This design was run with modified .lib files in place of the original ASAP7 PDK's. Gate delays, capacitances and power were changed (see the excerpt below), so these are not the results of the original ASAP7. The PDK's .lef, .gds and wire RC files are unchanged.

==> src/rtl/inst_encoder.sv <==
// Instruction word encoder: packs R/I/J field sets into 32-bit words, flags illegal
// opcodes and buffers output words in a two-entry skid buffer.
module inst_encoder #(
    parameter int unsigned INST_BITS = 32
) (
    input  logic                 clk,
    input  logic                 rst,
    input  logic                 i_valid,
    output logic                 o_ready,
    input  logic [5:0]           i_opcode,
    input  logic [4:0]           i_dst,
    input  logic [4:0]           i_src0,
    input  logic [4:0]           i_src1,
    input  logic [15:0]          i_imm,
    input  logic [25:0]          i_addr,
    output logic [INST_BITS-1:0] o_inst,
    output logic                 o_inst_valid,
    input  logic                 i_inst_ready,
    output logic                 o_illegal,
    output logic [7:0]           o_illegal_cnt
);

    logic [INST_BITS-1:0] r_out;
    logic                 r_out_valid;
    logic [INST_BITS-1:0] r_skid;
    logic                 r_skid_valid;
    logic                 r_illegal;
    logic [7:0]           r_illegal_cnt;

    logic                 w_legal;
    logic [INST_BITS-1:0] w_word;
    logic                 w_accept;
    logic                 w_push;
    logic                 w_xfer;

    // Opcode map is sparse; each quadrant (opcode[5:4]) has its own legality rule.
    always_comb begin
        w_legal = 1'b0;
        case (i_opcode[5:4])
            2'b00:   w_legal = ~i_opcode[0];
            2'b01:   w_legal = ~i_opcode[3];
            2'b10:   w_legal = i_opcode[3] | ~i_opcode[0];
            2'b11:   w_legal = (i_opcode[3:1] == 3'b000);
            default: w_legal = 1'b0;
        endcase
    end

    always_comb begin
        w_word = '0;
        if (!i_opcode[5]) begin
            w_word = {i_opcode, i_dst, i_src0, i_src1, 11'b0};
        end else if (!i_opcode[4]) begin
            w_word = {i_opcode, i_dst, i_src0, i_imm};
        end else begin
            w_word = {i_opcode, i_addr};
        end
    end

    // Ready depends only on registered skid state, gated low while reset is held.
    assign o_ready  = !r_skid_valid && !rst;
    assign w_accept = i_valid && o_ready;
    assign w_push   = w_accept && w_legal;
    assign w_xfer   = r_out_valid && i_inst_ready;

    always_ff @(posedge clk) begin
        if (rst) begin
            r_out         <= '0;
            r_out_valid   <= 1'b0;
            r_skid        <= '0;
            r_skid_valid  <= 1'b0;
            r_illegal     <= 1'b0;
            r_illegal_cnt <= 8'd0;
        end else begin
            r_illegal <= w_accept && !w_legal;
            if (w_accept && !w_legal && (r_illegal_cnt != 8'hFF)) begin
                r_illegal_cnt <= r_illegal_cnt + 8'd1;
            end

            if (w_xfer) begin
                if (r_skid_valid) begin
                    r_out        <= r_skid;
                    r_skid_valid <= 1'b0;
                end else begin
                    r_out_valid <= 1'b0;
                end
            end

            // A push can only happen with the skid empty, so it never collides with
            // the skid-to-output move above.
            if (w_push) begin
                if ((!r_out_valid || w_xfer) && !r_skid_valid) begin
                    r_out       <= w_word;
                    r_out_valid <= 1'b1;
                end else begin
                    r_skid       <= w_word;
                    r_skid_valid <= 1'b1;
                end
            end
        end
    end

    assign o_inst        = r_out;
    assign o_inst_valid  = r_out_valid;
    assign o_illegal     = r_illegal;
    assign o_illegal_cnt = r_illegal_cnt;

endmodule
==> config.mk <==
export PLATFORM = asap7
export DESIGN_NAME = inst_encoder
export DESIGN_NICKNAME = d
export VERILOG_FILES = /design/src/rtl/inst_encoder.sv
export SDC_FILE = /design/constraint.sdc
export NUM_CORES = 1
export LEC_CHECK = 0
export ABC_CLOCK_PERIOD_IN_PS = 540
export BUFFER_PORTS_ARGS = -buffer_cell BUFx4_ASAP7_75t_R
export CORE_AREA = 3 3 14.7 14.9
export CORNER = TC
export CTS_CLUSTER_SIZE = 12
export DETAILED_ROUTE_END_ITERATION = 8
export DIE_AREA = 0 0 17.7 17.9
export GPL_TIMING_DRIVEN = 0
export PLACE_DENSITY = 0.63
export SYNTH_ARGS = -nofsm -noshare
export SYNTH_HDL_FRONTEND = slang
export SYNTH_SLANG_ARGS = --single-unit
export TC_NLDM_LIB_FILES = /design/modified/asap7sc7p5t_AO_RVT_TT_nldm_211120.lib /design/modified/asap7sc7p5t_INVBUF_RVT_TT_nldm_220122.lib /design/modified/asap7sc7p5t_OA_RVT_TT_nldm_211120.lib /design/modified/asap7sc7p5t_SIMPLE_RVT_TT_nldm_211120.lib /design/modified/asap7sc7p5t_SEQ_RVT_TT_nldm_220123.lib
==> constraint.sdc <==
# times in ps, capacitances in fF
create_clock -name clk -period 540 [get_ports clk]
set_input_delay 108 -clock clk [delete_from_list [all_inputs] [get_ports clk]]
set_output_delay 108 -clock clk [all_outputs]
set_load 1 [all_outputs]
==> asap7_excerpts/config.mk <==
# Some lines of asap7/config.mk
# The design's config.mk overrides what is set with ?=.
export DONT_USE_CELLS          = *x1p*_ASAP7* *xp*_ASAP7*
export DONT_USE_CELLS          += SDF* ICG*
export MIN_ROUTING_LAYER       ?= M2
export MIN_CLK_ROUTING_LAYER   ?= M4
export MAX_ROUTING_LAYER       ?= M7
==> asap7_excerpts/tech.lef <==
# Some lines of asap7/lef/asap7_tech_1x_201209.lef
LAYER M2
  TYPE ROUTING ;
  DIRECTION HORIZONTAL ;
  WIDTH 0.018 ;
  PITCH 0.045 0.036 ;
END M2
LAYER M3
  TYPE ROUTING ;
  DIRECTION VERTICAL ;
  PITCH 0.036 ;
  WIDTH 0.018 ;
END M3
LAYER M4
  TYPE ROUTING ;
  DIRECTION HORIZONTAL ;
  PITCH 0.048 ;
  WIDTH 0.024 ;
END M4
LAYER M5
  TYPE ROUTING ;
  DIRECTION VERTICAL ;
  PITCH 0.048 ;
  WIDTH 0.024 ;
END M5
LAYER M6
  TYPE ROUTING ;
  DIRECTION HORIZONTAL ;
  PITCH 0.064 ;
  WIDTH 0.032 ;
END M6
LAYER M7
  TYPE ROUTING ;
  DIRECTION VERTICAL ;
  PITCH 0.064 ;
  WIDTH 0.032 ;
  TYPE ROUTING ;
  DIRECTION VERTICAL ;
END M7
# Some lines of asap7/lef/asap7sc7p5t_28_R_1x_220121a.lef
SITE asap7sc7p5t
  CLASS CORE ;
  SIZE 0.054 BY 0.270 ;
END asap7sc7p5t
==> asap7_excerpts/setRC.tcl <==
# Some lines of asap7/setRC.tcl
# Resistance in kohm and capacitance in fF, per um of wire. Final timing uses extracted values instead.
set_layer_rc -layer M2 -resistance 4.62311E-02 -capacitance 1.84542E-01
set_layer_rc -layer M3 -resistance 3.63251E-02 -capacitance 1.53955E-01
set_layer_rc -layer M4 -resistance 2.03083E-02 -capacitance 1.89434E-01
set_layer_rc -layer M5 -resistance 1.93005E-02 -capacitance 1.71593E-01
set_layer_rc -layer M6 -resistance 1.18619E-02 -capacitance 1.76146E-01
set_layer_rc -layer M7 -resistance 1.25311E-02 -capacitance 1.47030E-01
set_wire_rc -signal -resistance 3.23151E-02 -capacitance 1.73323E-01
set_wire_rc -clock -resistance 5.13971E-02 -capacitance 1.44549E-01
==> asap7_excerpts/modified/cells.lib <==
/* modified .lib: these are not the original PDK's values */
/* An excerpt, not the whole library; the values are the modified ones that the flow read. Cells:
   for some kinds of gate, the type with the most instances after synthesis. It also covers part of
   the worst setup path after layout. Some of that path's arcs have their delay table, with only the
   index points near the path's slews and loads. The other tables are samples, cut to their first
   index points. All files have the units and conditions of the first. Other cells, attributes and
   tables are omitted. */
/* /design/modified/asap7sc7p5t_AO_RVT_TT_nldm_211120.lib (modified) */
library (asap7sc7p5t_AO_RVT_TT_nldm_211120) {
  delay_model : table_lookup;
  capacitive_load_unit (1,ff);
  leakage_power_unit : "1pW";
  time_unit : "1ps";
  voltage_unit : "1V";
  nom_voltage : 0.7;
  lu_table_template (delay_template_7x7_x1) {
    variable_1 : input_net_transition;
    variable_2 : total_output_net_capacitance;
  }
  cell (AO21x1_ASAP7_75t_R) {
    area : 0.08748;
    leakage_power () {
      value : 189.279;
    }
    pin (Y) {
      direction : output;
      function : "(A1 * A2) + (B)";
      max_capacitance : 46.08;
      timing () {
        related_pin : "A1";
        timing_sense : positive_unate;
        timing_type : combinational;
        cell_rise (delay_template_7x7_x1) {
          index_1 ("5, 10, 20");
          index_2 ("0.72, 1.44, 2.88");
          values ( \
            "24.5696, 29.392, 38.1548", \
            "26.2022, 31.0222, 39.777", \
            "29.201, 34.0262, 42.7987" \
          );
        }
      }
    }
    pin (A1) {
      direction : input;
      capacitance : 0.633868;
      rise_capacitance : 0.633868;
      fall_capacitance : 0.624126;
    }
    pin (A2) {
      direction : input;
      capacitance : 0.649823;
      rise_capacitance : 0.649823;
      fall_capacitance : 0.649355;
    }
    pin (B) {
      direction : input;
      capacitance : 0.65064;
      rise_capacitance : 0.643541;
      fall_capacitance : 0.65064;
    }
  }
}
/* /design/modified/asap7sc7p5t_INVBUF_RVT_TT_nldm_220122.lib (modified) */
library (asap7sc7p5t_INVBUF_RVT_TT_nldm_211120) {
  lu_table_template (delay_template_7x7_x1) {
    variable_1 : input_net_transition;
    variable_2 : total_output_net_capacitance;
  }
  cell (BUFx2_ASAP7_75t_R) {
    area : 0.0729;
    leakage_power () {
      value : 199.182;
    }
    pin (Y) {
      direction : output;
      function : "A";
      max_capacitance : 92.16;
      timing () {
        related_pin : "A";
        timing_sense : positive_unate;
        timing_type : combinational;
        cell_rise (delay_template_7x7_x1) {
          index_1 ("10, 20, 40, 80");
          index_2 ("5.76, 11.52, 23.04");
          values ( \
            "29.2323, 41.0851, 64.5997", \
            "32.4812, 44.3311, 67.8944", \
            "38.2366, 50.1372, 73.6401", \
            "45.9535, 57.918, 81.4764" \
          );
        }
      }
    }
    pin (A) {
      direction : input;
      capacitance : 0.470166;
      rise_capacitance : 0.470166;
      fall_capacitance : 0.470122;
    }
  }
  cell (BUFx3_ASAP7_75t_R) {
    area : 0.08748;
    pin (Y) {
      direction : output;
      function : "A";
      max_capacitance : 92.16;
      timing () {
        related_pin : "A";
        timing_sense : positive_unate;
        timing_type : combinational;
        cell_fall (delay_template_7x7_x1) {
          index_1 ("5, 10");
          index_2 ("2.88, 5.76, 11.52");
          values ( \
            "19.4327, 23.3042, 30.1537", \
            "21.1834, 25.0533, 31.9261" \
          );
        }
      }
    }
    pin (A) {
      direction : input;
      capacitance : 0.554039;
      rise_capacitance : 0.554039;
      fall_capacitance : 0.554018;
    }
  }
  cell (BUFx4_ASAP7_75t_R) {
    area : 0.10206;
    pin (Y) {
      direction : output;
      function : "A";
      max_capacitance : 184.32;
      timing () {
        related_pin : "A";
        timing_sense : positive_unate;
        timing_type : combinational;
        cell_rise (delay_template_7x7_x1) {
          index_1 ("5, 10");
          index_2 ("2.88, 5.76, 11.52");
          values ( \
            "24.4715, 28.411, 35.1323", \
            "26.1711, 30.2836, 36.9098" \
          );
        }
      }
    }
    pin (A) {
      direction : input;
      capacitance : 0.474101;
      rise_capacitance : 0.474101;
      fall_capacitance : 0.473963;
    }
  }
  cell (INVx1_ASAP7_75t_R) {
    area : 0.04374;
    leakage_power () {
      value : 39.9039;
    }
    pin (Y) {
      direction : output;
      function : "!A";
      max_capacitance : 46.08;
      timing () {
        related_pin : "A";
        timing_sense : negative_unate;
        timing_type : combinational;
        cell_rise (delay_template_7x7_x1) {
          index_1 ("20, 40, 80");
          index_2 ("1.44, 2.88, 5.76");
          values ( \
            "14.8105, 20.5297, 31.4838", \
            "20.0776, 27.389, 38.763", \
            "27.2796, 37.5785, 52.69" \
          );
        }
      }
    }
    pin (A) {
      direction : input;
      capacitance : 0.657124;
      rise_capacitance : 0.657124;
      fall_capacitance : 0.656826;
    }
  }
}
/* /design/modified/asap7sc7p5t_OA_RVT_TT_nldm_211120.lib (modified) */
library (asap7sc7p5t_OA_RVT_TT_nldm_211120) {
  lu_table_template (delay_template_7x7_x1) {
    variable_1 : input_net_transition;
    variable_2 : total_output_net_capacitance;
  }
  power_lut_template (power_template_7x7_x1) {
    variable_1 : input_transition_time;
    variable_2 : total_output_net_capacitance;
  }
  cell (OA21x2_ASAP7_75t_R) {
    area : 0.10206;
    leakage_power () {
      value : 177.822;
    }
    pin (Y) {
      direction : output;
      function : "(A1 * B) + (A2 * B)";
      max_capacitance : 92.16;
      timing () {
        related_pin : "A1";
        timing_sense : positive_unate;
        timing_type : combinational;
        cell_rise (delay_template_7x7_x1) {
          index_1 ("5, 10, 20");
          index_2 ("1.44, 2.88");
          values ( \
            "20.6142, 24.2184", \
            "22.1006, 25.7024", \
            "25.3357, 28.8829" \
          );
        }
      }
      internal_power () {
        related_pin : "B";
        when : "(!A1 * A2)";
        rise_power (power_template_7x7_x1) {
          index_1 ("5, 10, 20");
          index_2 ("1.44, 2.88, 5.76");
          values ( \
            "0.31237, 0.327465, 0.342781", \
            "0.305711, 0.320351, 0.336058", \
            "0.298185, 0.304963, 0.322022" \
          );
        }
      }
    }
    pin (A1) {
      direction : input;
      capacitance : 0.610152;
      rise_capacitance : 0.601859;
      fall_capacitance : 0.610152;
    }
    pin (A2) {
      direction : input;
      capacitance : 0.64338;
      rise_capacitance : 0.642316;
      fall_capacitance : 0.64338;
    }
    pin (B) {
      direction : input;
      capacitance : 0.629919;
      rise_capacitance : 0.629919;
      fall_capacitance : 0.621622;
    }
  }
}
/* /design/modified/asap7sc7p5t_SIMPLE_RVT_TT_nldm_211120.lib (modified) */
library (asap7sc7p5t_SIMPLE_RVT_TT_nldm_211120) {
  lu_table_template (delay_template_7x7_x1) {
    variable_1 : input_net_transition;
    variable_2 : total_output_net_capacitance;
  }
  power_lut_template (power_template_7x7_x1) {
    variable_1 : input_transition_time;
    variable_2 : total_output_net_capacitance;
  }
  cell (AND2x2_ASAP7_75t_R) {
    area : 0.08748;
    leakage_power () {
      value : 139.301;
    }
    pin (Y) {
      direction : output;
      function : "(A * B)";
      max_capacitance : 92.16;
      timing () {
        related_pin : "B";
        timing_sense : positive_unate;
        timing_type : combinational;
        cell_rise (delay_template_7x7_x1) {
          index_1 ("40, 80, 160");
          index_2 ("1.44, 2.88, 5.76");
          values ( \
            "28.6019, 32.1949, 38.4291", \
            "35.2068, 38.8389, 45.1209", \
            "43.89, 47.7219, 54.0447" \
          );
        }
      }
    }
    pin (A) {
      direction : input;
      capacitance : 0.589658;
      rise_capacitance : 0.589658;
      fall_capacitance : 0.573526;
    }
    pin (B) {
      direction : input;
      capacitance : 0.642113;
      rise_capacitance : 0.64175;
      fall_capacitance : 0.642113;
    }
  }
  cell (NAND2x1_ASAP7_75t_R) {
    area : 0.08748;
    leakage_power () {
      value : 101.271;
    }
    pin (Y) {
      direction : output;
      function : "(!A) + (!B)";
      max_capacitance : 46.08;
      timing () {
        related_pin : "A";
        timing_sense : negative_unate;
        timing_type : combinational;
        cell_rise (delay_template_7x7_x1) {
          index_1 ("5, 10");
          index_2 ("0.72, 1.44, 2.88");
          values ( \
            "10.2733, 13.2079, 18.9316", \
            "11.9716, 15.0025, 20.707" \
          );
        }
      }
      internal_power () {
        related_pin : "B";
        rise_power (power_template_7x7_x1) {
          index_1 ("5, 10");
          index_2 ("0.72, 1.44, 2.88");
          values ( \
            "0.364523, 0.379023, 0.390767", \
            "0.350182, 0.361543, 0.374684" \
          );
        }
      }
    }
    pin (A) {
      direction : input;
      capacitance : 1.00008;
      rise_capacitance : 1.00008;
      fall_capacitance : 0.963511;
    }
    pin (B) {
      direction : input;
      capacitance : 1.00023;
      rise_capacitance : 0.998731;
      fall_capacitance : 1.00023;
    }
  }
  cell (NOR2x1_ASAP7_75t_R) {
    area : 0.08748;
    leakage_power () {
      value : 84.5247;
    }
    pin (Y) {
      direction : output;
      function : "(!A * !B)";
      max_capacitance : 46.08;
      timing () {
        related_pin : "A";
        timing_sense : negative_unate;
        timing_type : combinational;
        cell_rise (delay_template_7x7_x1) {
          index_1 ("5, 10, 20");
          index_2 ("0.72, 1.44, 2.88");
          values ( \
            "10.0658, 13.1087, 19.1032", \
            "11.6966, 14.7635, 20.7891", \
            "14.2857, 17.6984, 23.7564" \
          );
        }
      }
    }
    pin (A) {
      direction : input;
      capacitance : 0.851156;
      rise_capacitance : 0.819182;
      fall_capacitance : 0.851156;
    }
    pin (B) {
      direction : input;
      capacitance : 0.864603;
      rise_capacitance : 0.864603;
      fall_capacitance : 0.862503;
    }
  }
  cell (OR3x1_ASAP7_75t_R) {
    area : 0.08748;
    leakage_power () {
      value : 161.022;
    }
    pin (Y) {
      direction : output;
      function : "(A) + (B) + (C)";
      max_capacitance : 46.08;
      timing () {
        related_pin : "A";
        timing_sense : positive_unate;
        timing_type : combinational;
        cell_rise (delay_template_7x7_x1) {
          index_1 ("5, 10, 20");
          index_2 ("0.72, 1.44");
          values ( \
            "18.4935, 22.7473", \
            "20.8228, 25.0685", \
            "24.819, 29.075" \
          );
        }
      }
    }
    pin (A) {
      direction : input;
      capacitance : 0.514613;
      rise_capacitance : 0.514613;
      fall_capacitance : 0.512788;
    }
    pin (B) {
      direction : input;
      capacitance : 0.481164;
      rise_capacitance : 0.471316;
      fall_capacitance : 0.481164;
    }
    pin (C) {
      direction : input;
      capacitance : 0.481413;
      rise_capacitance : 0.470647;
      fall_capacitance : 0.481413;
    }
  }
  cell (XNOR2x2_ASAP7_75t_R) {
    area : 0.16038;
    leakage_power () {
      value : 203.422;
    }
    pin (Y) {
      direction : output;
      function : "(A * B) + (!A * !B)";
      max_capacitance : 92.16;
      timing () {
        related_pin : "A";
        timing_sense : positive_unate;
        timing_type : combinational;
        when : "B";
        cell_rise (delay_template_7x7_x1) {
          index_1 ("5, 10");
          index_2 ("1.44, 2.88, 5.76");
          values ( \
            "20.3331, 23.7646, 29.6576", \
            "21.4052, 24.8363, 30.7304" \
          );
        }
      }
    }
    pin (A) {
      direction : input;
      capacitance : 0.953202;
      rise_capacitance : 0.949025;
      fall_capacitance : 0.953202;
    }
    pin (B) {
      direction : input;
      capacitance : 0.921541;
      rise_capacitance : 0.921541;
      fall_capacitance : 0.819055;
    }
  }
}
/* /design/modified/asap7sc7p5t_SEQ_RVT_TT_nldm_220123.lib (modified) */
library (asap7sc7p5t_SEQ_RVT_TT_nldm_220123) {
  lu_table_template (delay_template_7x7) {
    variable_1 : input_net_transition;
    variable_2 : total_output_net_capacitance;
  }
  power_lut_template (passive_power_template_7x1) {
    variable_1 : input_transition_time;
  }
  cell (DFFHQNx1_ASAP7_75t_R) {
    area : 0.2916;
    leakage_power () {
      value : 186.087;
    }
    pin (QN) {
      direction : output;
      function : "IQN";
      max_capacitance : 46.08;
      timing () {
        related_pin : "CLK";
        timing_sense : non_unate;
        timing_type : rising_edge;
        cell_rise (delay_template_7x7) {
          index_1 ("5, 10, 20");
          index_2 ("0.72, 1.44, 2.88");
          values ( \
            "68.9218, 76.085, 87.7515", \
            "71.4586, 78.6299, 90.2989", \
            "76.2483, 83.4216, 95.0893" \
          );
        }
      }
    }
    pin (CLK) {
      direction : input;
      capacitance : 0.408273;
      rise_capacitance : 0.408042;
      fall_capacitance : 0.408273;
      internal_power () {
        when : "(!D * !QN)";
        fall_power (passive_power_template_7x1) {
          index_1 ("5, 10, 20");
          values ( \
            "0.814849, 0.809975, 0.801599" \
          );
        }
      }
    }
    pin (D) {
      direction : input;
      capacitance : 0.480587;
      rise_capacitance : 0.480587;
      fall_capacitance : 0.477907;
    }
    ff (IQN,IQNN) {
      clocked_on : "CLK";
      next_state : "!D";
    }
  }
}
# results with the modified .lib
# Yosys cells after proc, flatten, opt, wreduce, memory -nomap -nowiden
# Cells that the tools add are included.
[classes]
addsub = 1
eq_ne = 4
muxes = 14
n_bitwise = 4
reduce_logical = 15
[op_table]
columns = ["operator", "count"]
rows = [
  ["$mux 32", 5],
  ["$mux 31", 1],
  ["$add 8x1->8 const B", 1],
  ["$ne 8x8->1 const B", 1],
  ["$logic_and 1x1->1", 7],
  ["$mux 1", 7],
  ["$eq 2x2->1 const B", 2],
  ["$logic_not 1->1", 4],
  ["$pmux 1 s4", 1],
  ["$logic_not 3->1", 1],
  ["$not 1->1", 3],
  ["$eq 2x1->1 const B", 1],
  ["$logic_not 2->1", 1],
  ["$reduce_and 2->1", 1],
  ["$logic_or 1x1->1", 1],
  ["$or 1x1->1", 1],
]
[word_totals]
reg_bits = 75
inputBits = 67
out_inout_bits = 43
elab_cells = 44

# Logic depth before layout (Yosys ltp)
[depth]
ltp_word = 6
mapped_depth = 8
depth_no_buf = 5

# Least setup slack after synthesis
# No wires, ideal clock.
[synth_timing]
kind = "input to register"
start = "input port i_opcode[4]"
end = "register r_skid[14]"
setup_time_ps = 30.8
arrival_time_ps = 326.9
required_time_ps = 509.2
path_slack_ps = 182.3
cell_stages = 7
n_path_buf = 3
path_cell_list = "BUFx4f > INVx3 > OR3x2 > AO21x2 > BUFx3 > BUFx6f > OAI21x1"
[synth_between]
elab_chain_len = 4
word_cells_on_any_way = 9
cone_classes = "eq/ne (3); mux (3); reduce/logical (3)"
[synth_lines]
columns = ["item", "line", "text"]
rows = [
  ["start: declaration", "10", "input logic [5:0] i_opcode,"],
  ["$eq 2x2->1 (tied with other cells)", "39", "case (i_opcode[5:4])"],
  ["$pmux 1 s4", "39", ""],
  ["$logic_and 1x1->1", "62", "assign w_push = w_accept && w_legal;"],
  ["$reduce_and 2->1 (no source line)", "-", ""],
  ["end signal: assignment", "95", "r_skid <= w_word;"],
  ["end: declaration", "25", "logic [INST_BITS-1:0] r_skid;"],
]
# Several ways; a longest one is shown, not always the timed one.
# A chain may end at the register's enable or synchronous reset.

# Worst setup path after layout
[layout_timing]
start = "input port rst"
end = "output port o_ready"
[layout_between]
elab_chain_len = 2
[layout_lines]
columns = ["item", "line", "text"]
rows = [
  ["start: declaration", "7", "input logic rst,"],
  ["$logic_not 1->1", "60", "assign o_ready = !r_skid_valid && !rst;"],
  ["$logic_and 1x1->1", "60", ""],
  ["end: declaration", "9", "output logic o_ready,"],
]
# Every way passes these cells.

# Cells and area after synthesis, for the excerpt's cell types
[synth_cells_by_type]
columns = ["lib_cell", "count", "total_area_um2"]
rows = [
  ["DFFHQNx1", 75, 21.870],
  ["INVx1", 64, 2.799],
  ["NAND2x1", 42, 3.674],
  ["OA21x2", 30, 3.062],
  ["NOR2x1", 29, 2.537],
  ["OR3x1", 28, 2.449],
  ["AO21x1", 27, 2.362],
  ["BUFx2", 26, 1.895],
  ["AND2x2", 20, 1.750],
  ["BUFx3", 5, 0.437],
  ["XNOR2x2", 1, 0.160],
  ["other types (20)", 124, 14.580],
  ["all cells", 471, 57.576],
]

# Slew, load and delay along the final worst setup path
# With extracted wires. A load is pins plus wire; the timer also models wire resistance, so a delay can differ from the table's value at that load.
[layout_launch]
kind = "input to output"
input_arrival_ps = 108.0
[layout_arcs]
columns = ["lib_cell", "arc", "edge_in_out", "input_wire_delay_ps", "input_slew_ps", "fanout", "output_load_fF", "cell_delay_ps"]
rows = [
  ["BUFx3", "A->Y", "fall->fall", 0.1, 0.3, 7, 6.39, 21.6],
  ["INVx1", "A->Y", "fall->rise", 1.4, 21.3, 5, 3.65, 23.8],
  ["BUFx2", "A->Y", "rise->rise", 0.3, 35.7, 10, 6.04, 37.2],
  ["BUFx2", "A->Y", "rise->rise", 0.9, 32.8, 10, 10.12, 44.0],
  ["AND2x2", "B->Y", "rise->rise", 1.0, 52.8, 1, 0.65, 28.7],
  ["BUFx4", "A->Y", "rise->rise", 0.1, 9.9, 1, 1.26, 23.8],
]
[layout_capture]
arrival_time_ps = 290.9
required_time_ps = 432.0
path_slack_ps = 141.1

# results with the modified .lib
==> results.md <==
* 1st-pass router iterations at 4
* Final setup fails at 0
* Drt wl/cell at 2.42 um
* Synth Instances at 471
* Post-CTS Resized at 0
* Total die area at 317 um2
* Vias in the first global route at 4380
* Slew @ Worst Pin at 100 ps
* Final instance area at 72.7 um2
* All-layer global routing usage at 0.0612
* Clk pin slew, worst setup/hold paths at 24 ps
* Vias/cell at 6.83
* Worst vdd ir at 2.03 mV
* Max-cap violations at 0
* Diode count at 0
* Syn_nets at 538
* IO Pins at 110
* Final Skew at 4.71 ps
* H-tree depth at 3
* Max_slew headroom at 0.686
* R2R setup slack at 176 ps
* CTS Buf Count at 9
* RSZ-0062 raised after global routing: no
* CP Data Arrival Time at 291 ps
* Post-Syn Area at 57.6 um2
* Hold bufs inserted after CTS at 0
* Post-Syn Area per Cell at 0.122 um2
* CTS tree: built
* Clock Latency Late Sink at 65 ps
* Core Rows at 43
* Fin crit share at 0.739
* Worst Setup Start Kind: primary input
* Fin crit period at 399 ps
* Ranking of synthesized cells by area: DFFHQNx1 (38%), NAND2x1 (6.4%), OA211x2 (5.9%), OA21x2 (5.3%), INVx1 (4.9%)
* Initial Util at 0.425
* Clk buf depth at 2
* Detailed Route WL at 1650 um
* DRC at 0
* Die Height at 17.9 um
* Status: finished, final reports clean
* Top-area cell type share of the netlist area at 0.380
* Synth Warn # at 1
* 1st-iter DRT viols at 122
* Setup WS pre-CTS at 141 ps
* Setup CP Type: in -> out
* Power per cell area at 5920 mW/mm2
* Final Wtd Congestion at 0.534
* Fmax at 2510 MHz
* Die Width at 17.7 um
* Antenna-violating nets left at 0
* Max-slew violation count at 0
* Clock sinks at 75
* Placed inst area at 71.0 um2
* Largest net degree at the start of global routing at 14
* CP max FO at 10
* Worst hold path class: in -> reg
* Core Area at 135 um2
* PortBufs at 107
* Setup TNS at 0 ps
* Synth area leader: DFFHQNx1
* GRT overflow at 0
* Final hold vios at 0
* Setup crit end kind: output pin
* Area growth from synthesis to final layout at 26.2%
* Post-synthesis sequential area ratio at 0.380
* Leakage at 84.9 nW
* Fill count at 762
* Distinct cell type count after synthesis at 31
* Routed vias at 4642
* First-pass GRT wire length at 2410 um
* Clock Tree Root: BUFx4
* Share of layout cells above drive strength 1 at 0.426
* Synthesized flop and latch total at 75
* Required @ worst endpoint at 432 ps
* Final nets at 656
* HPWL Detailed at 1300 um
* Setup ws final at 141 ps
* Setup bufs post-CTS at 0
## flip-flops by register name, indices dropped and copies added (netlist names)
name / cells
o_illegal_cnt: 8
r_skid: 32
o_inst_valid: 1
r_skid_valid: 1
o_illegal: 1
o_inst: 32
## power by group
group          internal (mW)  switching (mW)
registers              0.239         0.00178
clock network         0.0588          0.0565
logic                 0.0459          0.0283
## placed cells by master, fill, tap and decap left out, types with 22 or more instances in the layout
master,netlist,layout
NOR2x1,29,29
OAI21x1,22,22
OA211x2,29,29
OA21x2,30,30
OR3x1,28,28
BUFx4,0,116
INVx1,64,64
AO21x1,27,27
BUFx2,26,26
NAND2x1,42,42
DFFHQNx1,75,75
## synthesized netlist by cell type
cell	n
AOI21x1	7
AO221x1	6
AND2x2	20
NAND2x1	42
XNOR2x2	1
AO33x2	1
INVx1	64
AO32x1	3
OAI21x1	22
AND4x2	2
AO211x2	1
OAI22x1	14
BUFx3	5
AND4x1	1
INVx3	1
OA21x2	30
OR3x1	28
OA22x2	2
AO21x1	27
BUFx4f	1
OA211x2	29
BUFx2	26
BUFx6f	4
NAND3x1	1
AO21x2	1
OR4x1	2
DFFHQNx1	75
NOR2x1	29
OR3x2	2
OR2x2	4
AND3x1	20
## layer usage
metal | wire (um) | GRT usage | share of wire | up-vias
M1 | - | - | - | 1822
M2 | 615 | 0.126 | 0.37 | 2435
M3 | 692 | 0.109 | 0.42 | 292
M4 | 227 | 0.0383 | 0.14 | 85
M5 | 112 | 0.0284 | 0.068 | 4
M6 | 0 | 0 | 0 | 4
M7 | 0 | 0 | 0 | -
## cells by family after synthesis
kind of cell,Yosys count,share of synthesized area
buffers and inverters,101,0.103
AOI/OAI and AO/OA,143,0.282
DFF,75,0.380
and+or+nand+nor,151,0.233
xor gates and xnor gates,1,0.00279
## area by class of cell
class / count / area, um2 / share of cell area
well taps: 86 / 2.51 / 0.0345
flip-flops and latches: 75 / 21.9 / 0.301
repair buffers: 107 / 10.9 / 0.150
inverters: 65 / 2.87 / 0.0395
clock inverters: 6 / 0.423 / 0.00582
clock buffers: 10 / 1.24 / 0.0171
plain buffers: 36 / 3.03 / 0.0417
multi-input cells: 295 / 29.8 / 0.410
## through the flow
step / instances / power, mW / hold slack, ps / utilization
after floorplan: 471 / 0.297 / 84.1 / -
after detailed placement: 664 / 0.325 / 87.6 / 0.524
after CTS: 680 / 0.431 / 72.9 / 0.537
final: 680 / 0.430 / 74.4 / 0.537
after global routing: 680 / 0.439 / 71.8 / 0.537
after global placement: 664 / 0.325 / 85.6 / 0.524
## critical path, stage by stage
cell and delay (ps):
BUFx3 22, INVx1 24, BUFx2 37, BUFx2 44, AND2x2 29, BUFx4 24
## worst paths after layout
path                      startpoint                 endpoint  cells past startpoint
max                              rst                  o_ready                      6
min reg2reg  r_skid[13]$_SDFFE_PP0P_    o_inst[13]$_SDFF_PP0_                      2
min                      i_opcode[3]  r_skid[29]$_SDFFE_PP0P_                      3
max reg2reg  r_skid_valid$_SDFF_PP0_  r_skid[25]$_SDFFE_PP0P_                      6
No activity file was read; power rests on OpenSTA's default activity.
